`config.mk`:
```
export PLATFORM = ihp-sg13g2
export DESIGN_NAME = axi_mul_master
export DESIGN_NICKNAME = d
export VERILOG_FILES = /design/src/rtl/axi_mul_pkg.sv /design/src/rtl/axi_mul_master.sv
export SDC_FILE = /design/constraint.sdc
export NUM_CORES = 1
export LEC_CHECK = 0
export BUFFER_PORTS_ARGS = -buffer_cell sg13g2_buf_2
export CAP_MARGIN = 20
export CORE_UTILIZATION = 54
export CTS_BUF_LIST = sg13g2_buf_2
export DETAILED_ROUTE_END_ITERATION = 16
export GPL_ROUTABILITY_DRIVEN = 0
export PLACE_DENSITY = 0.93
export SETUP_SLACK_MARGIN = 0.15
export SYNTH_ARGS = -nofsm -noshare
export SYNTH_HDL_FRONTEND = slang
export SYNTH_SLANG_ARGS = --single-unit
```
`constraint.sdc`:
```
create_clock -name m_axi_aclk -period 3.4 [get_ports m_axi_aclk]
set_clock_uncertainty 0.05 [all_clocks]
set_input_delay 0 -clock m_axi_aclk [delete_from_list [all_inputs] [get_ports m_axi_aclk]]
set_output_delay 0 -clock m_axi_aclk [all_outputs]
set_load 0.05 [all_outputs]
```
`src/rtl/axi_mul_pkg.sv`:
```
// Shared definitions for the AXI multiplier master and its slave peripheral:
// sequencer states, register offsets and the response-error rule.
package axi_mul_pkg;

  typedef enum logic [2:0] {
    ST_IDLE,
    ST_WR_A,
    ST_WR_B,
    ST_RD_RES,
    ST_RD_OVF,
    ST_RESP
  } state_t;

  localparam int unsigned OFF_A   = 32'h10;
  localparam int unsigned OFF_B   = 32'h14;
  localparam int unsigned OFF_RES = 32'h18;
  localparam int unsigned OFF_OVF = 32'h1C;

  localparam logic [1:0] RESP_SLVERR = 2'b10;
  localparam logic [1:0] RESP_DECERR = 2'b11;

  function automatic logic resp_is_err(input logic [1:0] resp);
    return (resp == RESP_SLVERR) || (resp == RESP_DECERR);
  endfunction

endpackage

```
`src/rtl/axi_mul_master.sv`:
```
// AXI4-Lite master that writes two operands to a multiplier peripheral,
// reads back the product low word and overflow flag, and returns them.
module axi_mul_master
  import axi_mul_pkg::*;
#(
  parameter int unsigned DATA_WIDTH = 32,
  parameter int unsigned ADDR_WIDTH = 8,
  parameter int unsigned BASE_ADDR  = 0
) (
  input  logic                    m_axi_aclk,
  input  logic                    m_axi_aresetn,
  input  logic                    cmd_valid,
  output logic                    cmd_ready,
  input  logic [DATA_WIDTH-1:0]   cmd_a,
  input  logic [DATA_WIDTH-1:0]   cmd_b,
  output logic                    rsp_valid,
  input  logic                    rsp_ready,
  output logic [DATA_WIDTH-1:0]   rsp_result,
  output logic                    rsp_ovf,
  output logic                    rsp_err,
  output logic [ADDR_WIDTH-1:0]   m_axi_awaddr,
  output logic                    m_axi_awvalid,
  input  logic                    m_axi_awready,
  output logic [DATA_WIDTH-1:0]   m_axi_wdata,
  output logic [DATA_WIDTH/8-1:0] m_axi_wstrb,
  output logic                    m_axi_wvalid,
  input  logic                    m_axi_wready,
  input  logic [1:0]              m_axi_bresp,
  input  logic                    m_axi_bvalid,
  output logic                    m_axi_bready,
  output logic [ADDR_WIDTH-1:0]   m_axi_araddr,
  output logic                    m_axi_arvalid,
  input  logic                    m_axi_arready,
  input  logic [DATA_WIDTH-1:0]   m_axi_rdata,
  input  logic [1:0]              m_axi_rresp,
  input  logic                    m_axi_rvalid,
  output logic                    m_axi_rready
);

  localparam logic [ADDR_WIDTH-1:0] ADDR_A   = ADDR_WIDTH'(BASE_ADDR + OFF_A);
  localparam logic [ADDR_WIDTH-1:0] ADDR_B   = ADDR_WIDTH'(BASE_ADDR + OFF_B);
  localparam logic [ADDR_WIDTH-1:0] ADDR_RES = ADDR_WIDTH'(BASE_ADDR + OFF_RES);
  localparam logic [ADDR_WIDTH-1:0] ADDR_OVF = ADDR_WIDTH'(BASE_ADDR + OFF_OVF);

  state_t                  state, next_state;
  logic [DATA_WIDTH-1:0]   a_reg, b_reg;
  logic                    aw_done, w_done, ar_done;
  logic                    cmd_fire, aw_fire, w_fire, b_fire, ar_fire, r_fire;

  assign cmd_fire = cmd_valid     & cmd_ready;
  assign aw_fire  = m_axi_awvalid & m_axi_awready;
  assign w_fire   = m_axi_wvalid  & m_axi_wready;
  assign b_fire   = m_axi_bvalid  & m_axi_bready;
  assign ar_fire  = m_axi_arvalid & m_axi_arready;
  assign r_fire   = m_axi_rvalid  & m_axi_rready;

  // Channel valids/readies derive from state plus per-phase done flags, so
  // AW and W retire independently and B/R are only accepted when expected.
  always_comb begin
    next_state    = state;
    cmd_ready     = 1'b0;
    rsp_valid     = 1'b0;
    m_axi_awaddr  = ADDR_A;
    m_axi_awvalid = 1'b0;
    m_axi_wdata   = a_reg;
    m_axi_wstrb   = '1;
    m_axi_wvalid  = 1'b0;
    m_axi_bready  = 1'b0;
    m_axi_araddr  = ADDR_RES;
    m_axi_arvalid = 1'b0;
    m_axi_rready  = 1'b0;
    case (state)
      ST_IDLE: begin
        cmd_ready = m_axi_aresetn;
        if (cmd_valid && m_axi_aresetn) next_state = ST_WR_A;
      end
      ST_WR_A, ST_WR_B: begin
        m_axi_awvalid = !aw_done;
        m_axi_wvalid  = !w_done;
        m_axi_bready  = aw_done && w_done;
        if (state == ST_WR_B) begin
          m_axi_awaddr = ADDR_B;
          m_axi_wdata  = b_reg;
        end
        if (b_fire) next_state = (state == ST_WR_A) ? ST_WR_B : ST_RD_RES;
      end
      ST_RD_RES, ST_RD_OVF: begin
        m_axi_arvalid = !ar_done;
        m_axi_rready  = ar_done;
        if (state == ST_RD_OVF) m_axi_araddr = ADDR_OVF;
        if (r_fire) next_state = (state == ST_RD_RES) ? ST_RD_OVF : ST_RESP;
      end
      ST_RESP: begin
        rsp_valid = 1'b1;
        if (rsp_ready) next_state = ST_IDLE;
      end
      default: next_state = ST_IDLE;
    endcase
  end

  always_ff @(posedge m_axi_aclk or negedge m_axi_aresetn) begin
    if (!m_axi_aresetn) begin
      state      <= ST_IDLE;
      a_reg      <= '0;
      b_reg      <= '0;
      aw_done    <= 1'b0;
      w_done     <= 1'b0;
      ar_done    <= 1'b0;
      rsp_result <= '0;
      rsp_ovf    <= 1'b0;
      rsp_err    <= 1'b0;
    end else begin
      state <= next_state;
      if (cmd_fire) begin
        a_reg   <= cmd_a;
        b_reg   <= cmd_b;
        rsp_err <= 1'b0;
      end
      if (b_fire) begin
        aw_done <= 1'b0;
        w_done  <= 1'b0;
      end else begin
        if (aw_fire) aw_done <= 1'b1;
        if (w_fire)  w_done  <= 1'b1;
      end
      if (r_fire)       ar_done <= 1'b0;
      else if (ar_fire) ar_done <= 1'b1;
      if ((b_fire && resp_is_err(m_axi_bresp)) || (r_fire && resp_is_err(m_axi_rresp)))
        rsp_err <= 1'b1;
      if (r_fire && state == ST_RD_RES) rsp_result <= m_axi_rdata;
      if (r_fire && state == ST_RD_OVF) rsp_ovf    <= m_axi_rdata[0];
    end
  end

endmodule

```
After elaboration in Yosys (flattened, before gate mapping)
Cells that the tools add are included.

Flip-flop bits (word level): 104. Latch bits: 0. Memory bits (writable): 0. Bits in read-only memories: 0. Input port bits: 109. Output and inout bits: 93. Memories kept: 0.

Add/subtract/negate cells: 0. Multiply operators: 0. Div/mod/pow operators: 0. Order comparisons: 0. Eq/ne operators: 13. Shift-type cells: 0. Mux-type cells: 28. Bitwise logic cells: 6. Reductions and logical operators: 20.

Operators with widths (count): two-way mux 32 bit (2); two-way mux 3 bit (8); two-way mux 1 bit (17); one-hot mux 3 bit (4 select lines) (1); equality test 2 bit, second input constant (4); != test 2 bit, second input constant (4); nonzero test 2 bit (4); AND 1 bit (6); equality test 3 x 2 -> 1 bit, second input constant (2); equality test 3 bit, second input constant (2); logical AND 1 bit (6); AND reduction 4 bit (1); OR reduction 2 bit (2); equality test 3 x 1 -> 1 bit, second input constant (1); zero test 1 bit (3); zero test 3 bit (1); logical OR 1 bit (3).

Depth between registers and ports, before layout
Gate-level depths: netlist (run 1).

Depth after elaboration: 7. Gate-level depth with buffers: 7.

Worst setup path before layout (run 1)
No wires, ideal clock.

Path kind: register to output. Start: register state[2]. End: output m_axi_wdata[0]. Data arrival time: 1.028 ns. Required time: 3.350 ns. Slack: 2.322 ns. Stages on the path, launching flop included: 5. Cells stage by stage: dfrbpq_1 > buf_1 > nor3_2 > buf_8 > mux2_1.

Word-level cells in the longest chain between the ends: 3.

RTL lines: from (decl) (RTL line axi_mul_master.sv:45) `state_t state, next_state;`; from (signal assigned) (RTL line axi_mul_master.sv:113) `state <= next_state;`; equality test 3 x 2 -> 1 bit or equality test 3 x 1 -> 1 bit (tied branches) (RTL line axi_mul_master.sv:72, axi_mul_master.sv:81); two-way mux 32 bit or OR reduction 2 bit (tied branches) (RTL line axi_mul_master.sv:81, axi_mul_master.sv:72); two-way mux 32 bit (*) (RTL line axi_mul_master.sv:72) `case (state)`; to (decl) (RTL line axi_mul_master.sv:24) `output logic [DATA_WIDTH-1:0] m_axi_wdata,`.

Mark *: on every way between the ends. The rest lies on a longest branch, timed or not.

Worst setup path in the final report (run 1)
Start: register state[1]. End: output m_axi_wdata[2].

Same word-level chain as after synthesis.

==> flow_metrics.env, run 1 <==
export IMPL_dieArea_um2=25300
export IMPL_nWellTaps=0
export IMPL_drv_cap=0
export IMPL_syn_mean_instance_area_um2=26.1
export IMPL_final_common_cell="buf_2"
export IMPL_hold_viol=0
export IMPL_arrival_ns=2.14
export IMPL_drv_slew=0
export IMPL_fmaxAchievable_ghz=0.457
export IMPL_setup_viol=0
export IMPL_r2r_slack_ns=1.40
export IMPL_slew_headroom_pct=84.4
export IMPL_area_growth_pct=43.6
export IMPL_drive_gt1_share_pct=30.7
export IMPL_routedWlPerCell_um=33.3
export IMPL_path_clk_slew_ns=0.09
export IMPL_grt_pass1_wl_mm=32.0
export IMPL_synth_cells=318
export IMPL_clkPwrFrac_pct=6.5
export IMPL_fp_row_count=32
export IMPL_layout_common_cells="buf_2 (198), mux2_1 (130), dlygate4sd3_1 (110)"
export IMPL_cp_required_ns=3.35
export IMPL_dr_pass1_iters=4
export IMPL_cts_tree="built"
export IMPL_die_x_um=159
export IMPL_synth_distinct_cells=25
export IMPL_layout_setup_ws_ns=1.21
export IMPL_drt_first_iter_violations=230
export IMPL_irDropWorstVdd_uv=7900
export IMPL_ys_warn_count=1
export IMPL_coreArea_um2=14900
export IMPL_fin_tns_setup_ns=0
export IMPL_multi_input_area_um2=2770
export IMPL_outcome="finished with violations"
export IMPL_fin_util_pct=79.8
export IMPL_p_int_mw=3.56
export IMPL_wl_mm=21.7
export IMPL_fillCellCount=477
export IMPL_min_period_ns=2.19
export IMPL_antenna_found_initial=0
export IMPL_period_share_pct=64.3
export IMPL_num_io_pins=202
export IMPL_htree_levels=4
export IMPL_p_per_area_nw_per_um2=461
export IMPL_start_util_pct=55.6
export IMPL_drv_fanout=1
export IMPL_fin_nets=754
export IMPL_fin_area_um2=11900
export IMPL_antenna_left=0
export IMPL_finalHoldWorstSlack_ns=0.0431
export IMPL_grt_pass1_vias=3991
export IMPL_swShare_pct=35.2
export IMPL_ys_seq_area_share_pct=61.4
export IMPL_p_sw_mw=1.94
export IMPL_dpl_cell_area_um2=9920
export IMPL_cts_root_buf="buf_2"
export IMPL_synth_seq_cells=104
export IMPL_p_leak_nw=316
export IMPL_drc=0
export IMPL_rsz0062_at_grt="no"
export IMPL_post_place_ws_ns=1.62
export IMPL_die_h_um=159
export IMPL_violations="max-fanout violations"
export IMPL_clock_latency_ns=0.35
export IMPL_portBuffers=181
export IMPL_seq_area_um2=5090
export IMPL_worstSetupEndpointType="output pin"
export IMPL_cp_max_fo=8
export IMPL_hold_path_class="in2reg"
export IMPL_diodes=0
export IMPL_power_frac_seq_pct=49.0
export IMPL_vias=3707
export IMPL_combPwrFrac_pct=44.5
export IMPL_grt_max_degree=17
export IMPL_syn_area_um2=8300
export IMPL_cts_sinks=104
export IMPL_setup_worst_path_start_class="register"
export IMPL_reg2regPathDepth=7
export IMPL_dp_hpwl_mm=13.9
export IMPL_max_slew_worst_pin_slew_ns=0.391
export IMPL_worstSetupPathType="reg2out"
export IMPL_hold_depth=4
export IMPL_grt_usage_pct=11.4
export IMPL_viasPerCell=5.69
export IMPL_cts_made_buffers=17
export IMPL_clock_path_buffers=2
export IMPL_grt_ovfl_total=0
-- final timing paths --
kind | from | end
max | state[1] | m_axi_wdata[2]
min | m_axi_rvalid | rsp_ovf
max reg2reg | state[2] | rsp_err
min reg2reg | rsp_result[16] | rsp_result[16]
max in group asynchronous | m_axi_aresetn | rsp_result[6]
min in group asynchronous | m_axi_aresetn | rsp_result[30]
-- kinds of logic after synthesis --
kind of cell / after synthesis / share of synthesized area [%]
AO/OA/AOI/OAI: 9 / 1.07
XOR/XNOR: 1 / 0.175
buffers and inverters: 38 / 4.97
flip-flops: 104 / 61.4
multiplexers: 130 / 28.4
other: 2 / 0.175
AND/OR/NAND/NOR: 34 / 3.76
-- power groups by stage --
stage,Combinational (mW),Clock (mW),Sequential [mW]
finish,2.45,0.358,2.69
global route,2.56,0.406,2.73
CTS,2.40,0.358,2.67
detailed placement,2.27,0,2.70
global placement,2.23,0,2.67
floorplan,1.42,0,2.95
-- through the flow --
stage                     power (mW)  std cells
after CTS                       5.42        650
after floorplan                 4.37        334
after global routing            5.70        651
after detailed placement        4.97        516
after global placement          4.91        516
final                           5.50        651
-- repair_timing --
action                                 in CTS  in global routing
setup buffers                               0                  0
hold buffers                              109                  1
resized for setup                           0                  0
endpoints found under the hold margin     106                  1
-- critical path: stages, from the launching register on --
cell and delay, ns:
dfrbpq_1 0.22, buf_1 0.17, inv_1 0.07, nor3_2 0.34, buf_1 0.31, buf_1 0.28, mux2_1 0.23, buf_2 0.15
-- area by class of cell --
cell class              instances  share of cell area [%]
clock buffers                  17                    1.29
flip-flops and latches        104                    42.8
clock inverters                 8                   0.366
multi-input cells             174                    23.3
repair buffers                327                    31.1
inverters                       3                   0.137
tie cells                      18                    1.10
-- per-layer routing --
| metal | vias to the layer above | wire [um] | global-route usage, % | part of all wire, % |
|---|---|---|---|---|
| Metal1 | 1819 | - | - | - |
| Metal2 | 1797 | 11700 | 30.1 | 54 |
| Metal3 | 91 | 9220 | 16.6 | 43 |
| Metal4 | 0 | 727 | 0.767 | 3.4 |
| Metal5 | - | 0 | 0 | 0 |
-- cells in the mapped netlist --
| library cell | instances | area share, % |
|---|---|---|
| dfrbpq_1 | 104 | 61 |
| inv_1 | 3 | 0.20 |
| a22oi_1 | 2 | 0.26 |
| nor3_2 | 1 | 0.20 |
| and2_1 | 5 | 0.55 |
| xnor2_1 | 1 | 0.17 |
| a21o_1 | 1 | 0.15 |
| mux2_1 | 130 | 28 |
| buf_8 | 4 | 1.1 |
| nand2_1 | 5 | 0.44 |
| buf_2 | 2 | 0.22 |
| nor2_2 | 1 | 0.13 |
| buf_1 | 19 | 1.7 |
| a21oi_1 | 4 | 0.44 |
| o21ai_1 | 2 | 0.22 |
| tiehi | 1 | 0.087 |
| buf_4 | 10 | 1.7 |
| nand3b_1 | 1 | 0.15 |
| nand3_1 | 4 | 0.44 |
| nor2b_1 | 5 | 0.55 |
| and3_1 | 2 | 0.31 |
| nor2_1 | 4 | 0.35 |
| tielo | 1 | 0.087 |
| nand2b_1 | 3 | 0.33 |
| nor3_1 | 3 | 0.33 |
(Power assumes the default switching activity.)
==> run 2, diff against run 1 <==
CORE_UTILIZATION = 46   (was 54)
PLACE_DENSITY = 0.84   (was 0.93)
clock period = 1.93 ns   (was 3.4 ns; I/O delays follow)
==> flow_metrics.env, run 2 (synthesized netlist as in run 1, its figures left out) <==
export IMPL_outcome="finished with violations"
export IMPL_violations="max-fanout violations"
export IMPL_cts_made_buffers=17
export IMPL_drive_gt1_share_pct=31.5
export IMPL_combPwrFrac_pct=44.5
export IMPL_die_h_um=169
export IMPL_drv_slew=0
export IMPL_period_share_pct=83.6
export IMPL_path_clk_slew_ns=0.08
export IMPL_hold_path_class="in2reg"
export IMPL_dr_pass1_iters=4
export IMPL_cts_setup_buffers=0
export IMPL_setup_viol=0
export IMPL_viasPerCell=5.43
export IMPL_layout_common_cells="buf_2 (204), mux2_1 (130), dlygate4sd3_1 (112)"
export IMPL_irDropWorstVdd_uv=9200
export IMPL_worstSetupEndpointType="output pin"
export IMPL_dr_max_layer_used="Metal4"
export IMPL_worstSetupPathType="reg2out"
export IMPL_hold_viol=0
export IMPL_final_common_cell="buf_2"
export IMPL_wl_metal3_mm=8.30
export IMPL_reg2regPathDepth=6
export IMPL_p_leak_nw=478
export IMPL_antenna_left=0
export IMPL_wl_metal2_mm=11.5
export IMPL_start_util_pct=46.8
export IMPL_htree_levels=4
export IMPL_drt_first_iter_violations=155
export IMPL_cts_tree="built"
export IMPL_cp_max_fo=8
export IMPL_area_growth_pct=45.1
export IMPL_min_delay_start="cmd_valid"
export IMPL_slew_headroom_pct=87.4
export IMPL_drc=0
export IMPL_grt_pass1_vias=3904
export IMPL_hold_depth=5
export IMPL_holdPathEnd="b_reg[16]"
export IMPL_antenna_found_initial=0
export IMPL_p_per_area_nw_per_um2=802
export IMPL_fin_area_um2=12000
export IMPL_clkPwrFrac_pct=6.7
export IMPL_swShare_pct=34.6
export IMPL_power_frac_seq_pct=48.9
export IMPL_fin_nets=763
export IMPL_clock_latency_ns=0.34
export IMPL_fmaxAchievable_ghz=0.619
export IMPL_max_slew_worst_pin_slew_ns=0.315
export IMPL_grt_usage_pct=9.32
export IMPL_coreArea_um2=17700
export IMPL_r2r_end="rsp_result[28]"
export IMPL_cts_root_buf="buf_2"
export IMPL_finalHoldWorstSlack_ns=0.112
export IMPL_min_period_ns=1.61
export IMPL_r2r_start="state[0]"
export IMPL_grt_pass1_wl_mm=29.5
export IMPL_setup_worst_path_start_class="register"
export IMPL_diodes=0
export IMPL_fp_row_count=35
export IMPL_clock_path_buffers=2
export IMPL_dieArea_um2=28700
export IMPL_cts_resized=0
export IMPL_drv_fanout=1
export IMPL_p_int_mw=6.31
export IMPL_cp_required_ns=1.88
export IMPL_grt_ovfl_total=0
export IMPL_arrival_ns=1.56
export IMPL_fin_tns_setup_ns=0
export IMPL_p_sw_mw=3.34
export IMPL_rsz0062_at_grt="no"
export IMPL_portBuffers=181
export IMPL_die_x_um=169
export IMPL_vias=3583
export IMPL_dp_hpwl_mm=13.9
export IMPL_routedWlPerCell_um=30.6
export IMPL_cts_sinks=104
export IMPL_r2r_slack_ns=0.44
export IMPL_routed_wl_metal4_um=388
export IMPL_nWellTaps=0
export IMPL_dpl_cell_area_um2=10000
export IMPL_drv_cap=0
export IMPL_wl_mm=20.2
export IMPL_num_io_pins=202
export IMPL_grt_max_degree=17
run 2: changes by cell type in the layout (fill, tap and decap cells not counted):
cell / previous run / this run
buf_1: 36 / 35
buf_8: 0 / 2
dlygate4sd3_1: 110 / 112
buf_2: 198 / 204
run 2: how the worst max path moves through the flow:
| stage | startpoint | endpoint | depth (start not counted) |
|---|---|---|---|
| CTS | state[1] | m_axi_wdata[8] | 6 |
| finish | state[1] | m_axi_wdata[3] | 6 |
| detailed placement | state[0] | rsp_result[1] | 6 |
| floorplan | state[2] | m_axi_wdata[0] | 4 |
| global route | state[1] | m_axi_wdata[3] | 6 |
| global placement | state[0] | rsp_result[30] | 6 |
run 2: metrics by stage:
step | setup WS (ns) | instances | power (mW) | utilization, %
finish | 0.316 | 660 | 9.65 | 68.0
global route | 0.178 | 660 | 10.0 | 68.0
CTS | 0.304 | 658 | 9.63 | 67.8
detailed placement | 0.476 | 523 | 8.80 | 56.5
global placement | 0.509 | 523 | 8.69 | 56.5
floorplan | 0.852 | 334 | 7.69 | -
run 2: metal layers:
layer / track usage, % / vias up
Metal1: - / 1841
Metal3: 13.5 / 64
Metal4: 0.127 / 0
Metal2: 24.9 / 1678
Metal5: 0 / -
run 2: power by group through the flow:
stage | Sequential [mW] | Clock, mW | Combinational [mW]
floorplan | 5.19 | 0 | 2.50
detailed placement | 4.76 | 0 | 4.04
global placement | 4.72 | 0 | 3.97
finish | 4.72 | 0.644 | 4.29
CTS | 4.70 | 0.665 | 4.27
global route | 4.79 | 0.740 | 4.50
run 2: worst max-delay path: stages, from the launching register on:
cell,delay (ns)
dfrbpq_1,0.22
inv_1,0.05
nor3_2,0.28
buf_8,0.17
buf_2,0.16
mux2_1,0.21
buf_2,0.15
run 2: layout make-up:
class                           count  area, um^2
Clock buffer                       17         154
Clock inverter                      8        43.5
Fill cell                         727        5680
Inverter                            3        16.3
Multi-Input combinational cell    174        2770
Sequential cell                   104        5090
Tie cell                           18         131
Timing Repair Buffer              336        3830
run 2: timing repair:
action,in CTS,in global routing
endpoints found under the setup margin,0,0
hold buffers,110,2
hold endpoints to repair,105,2
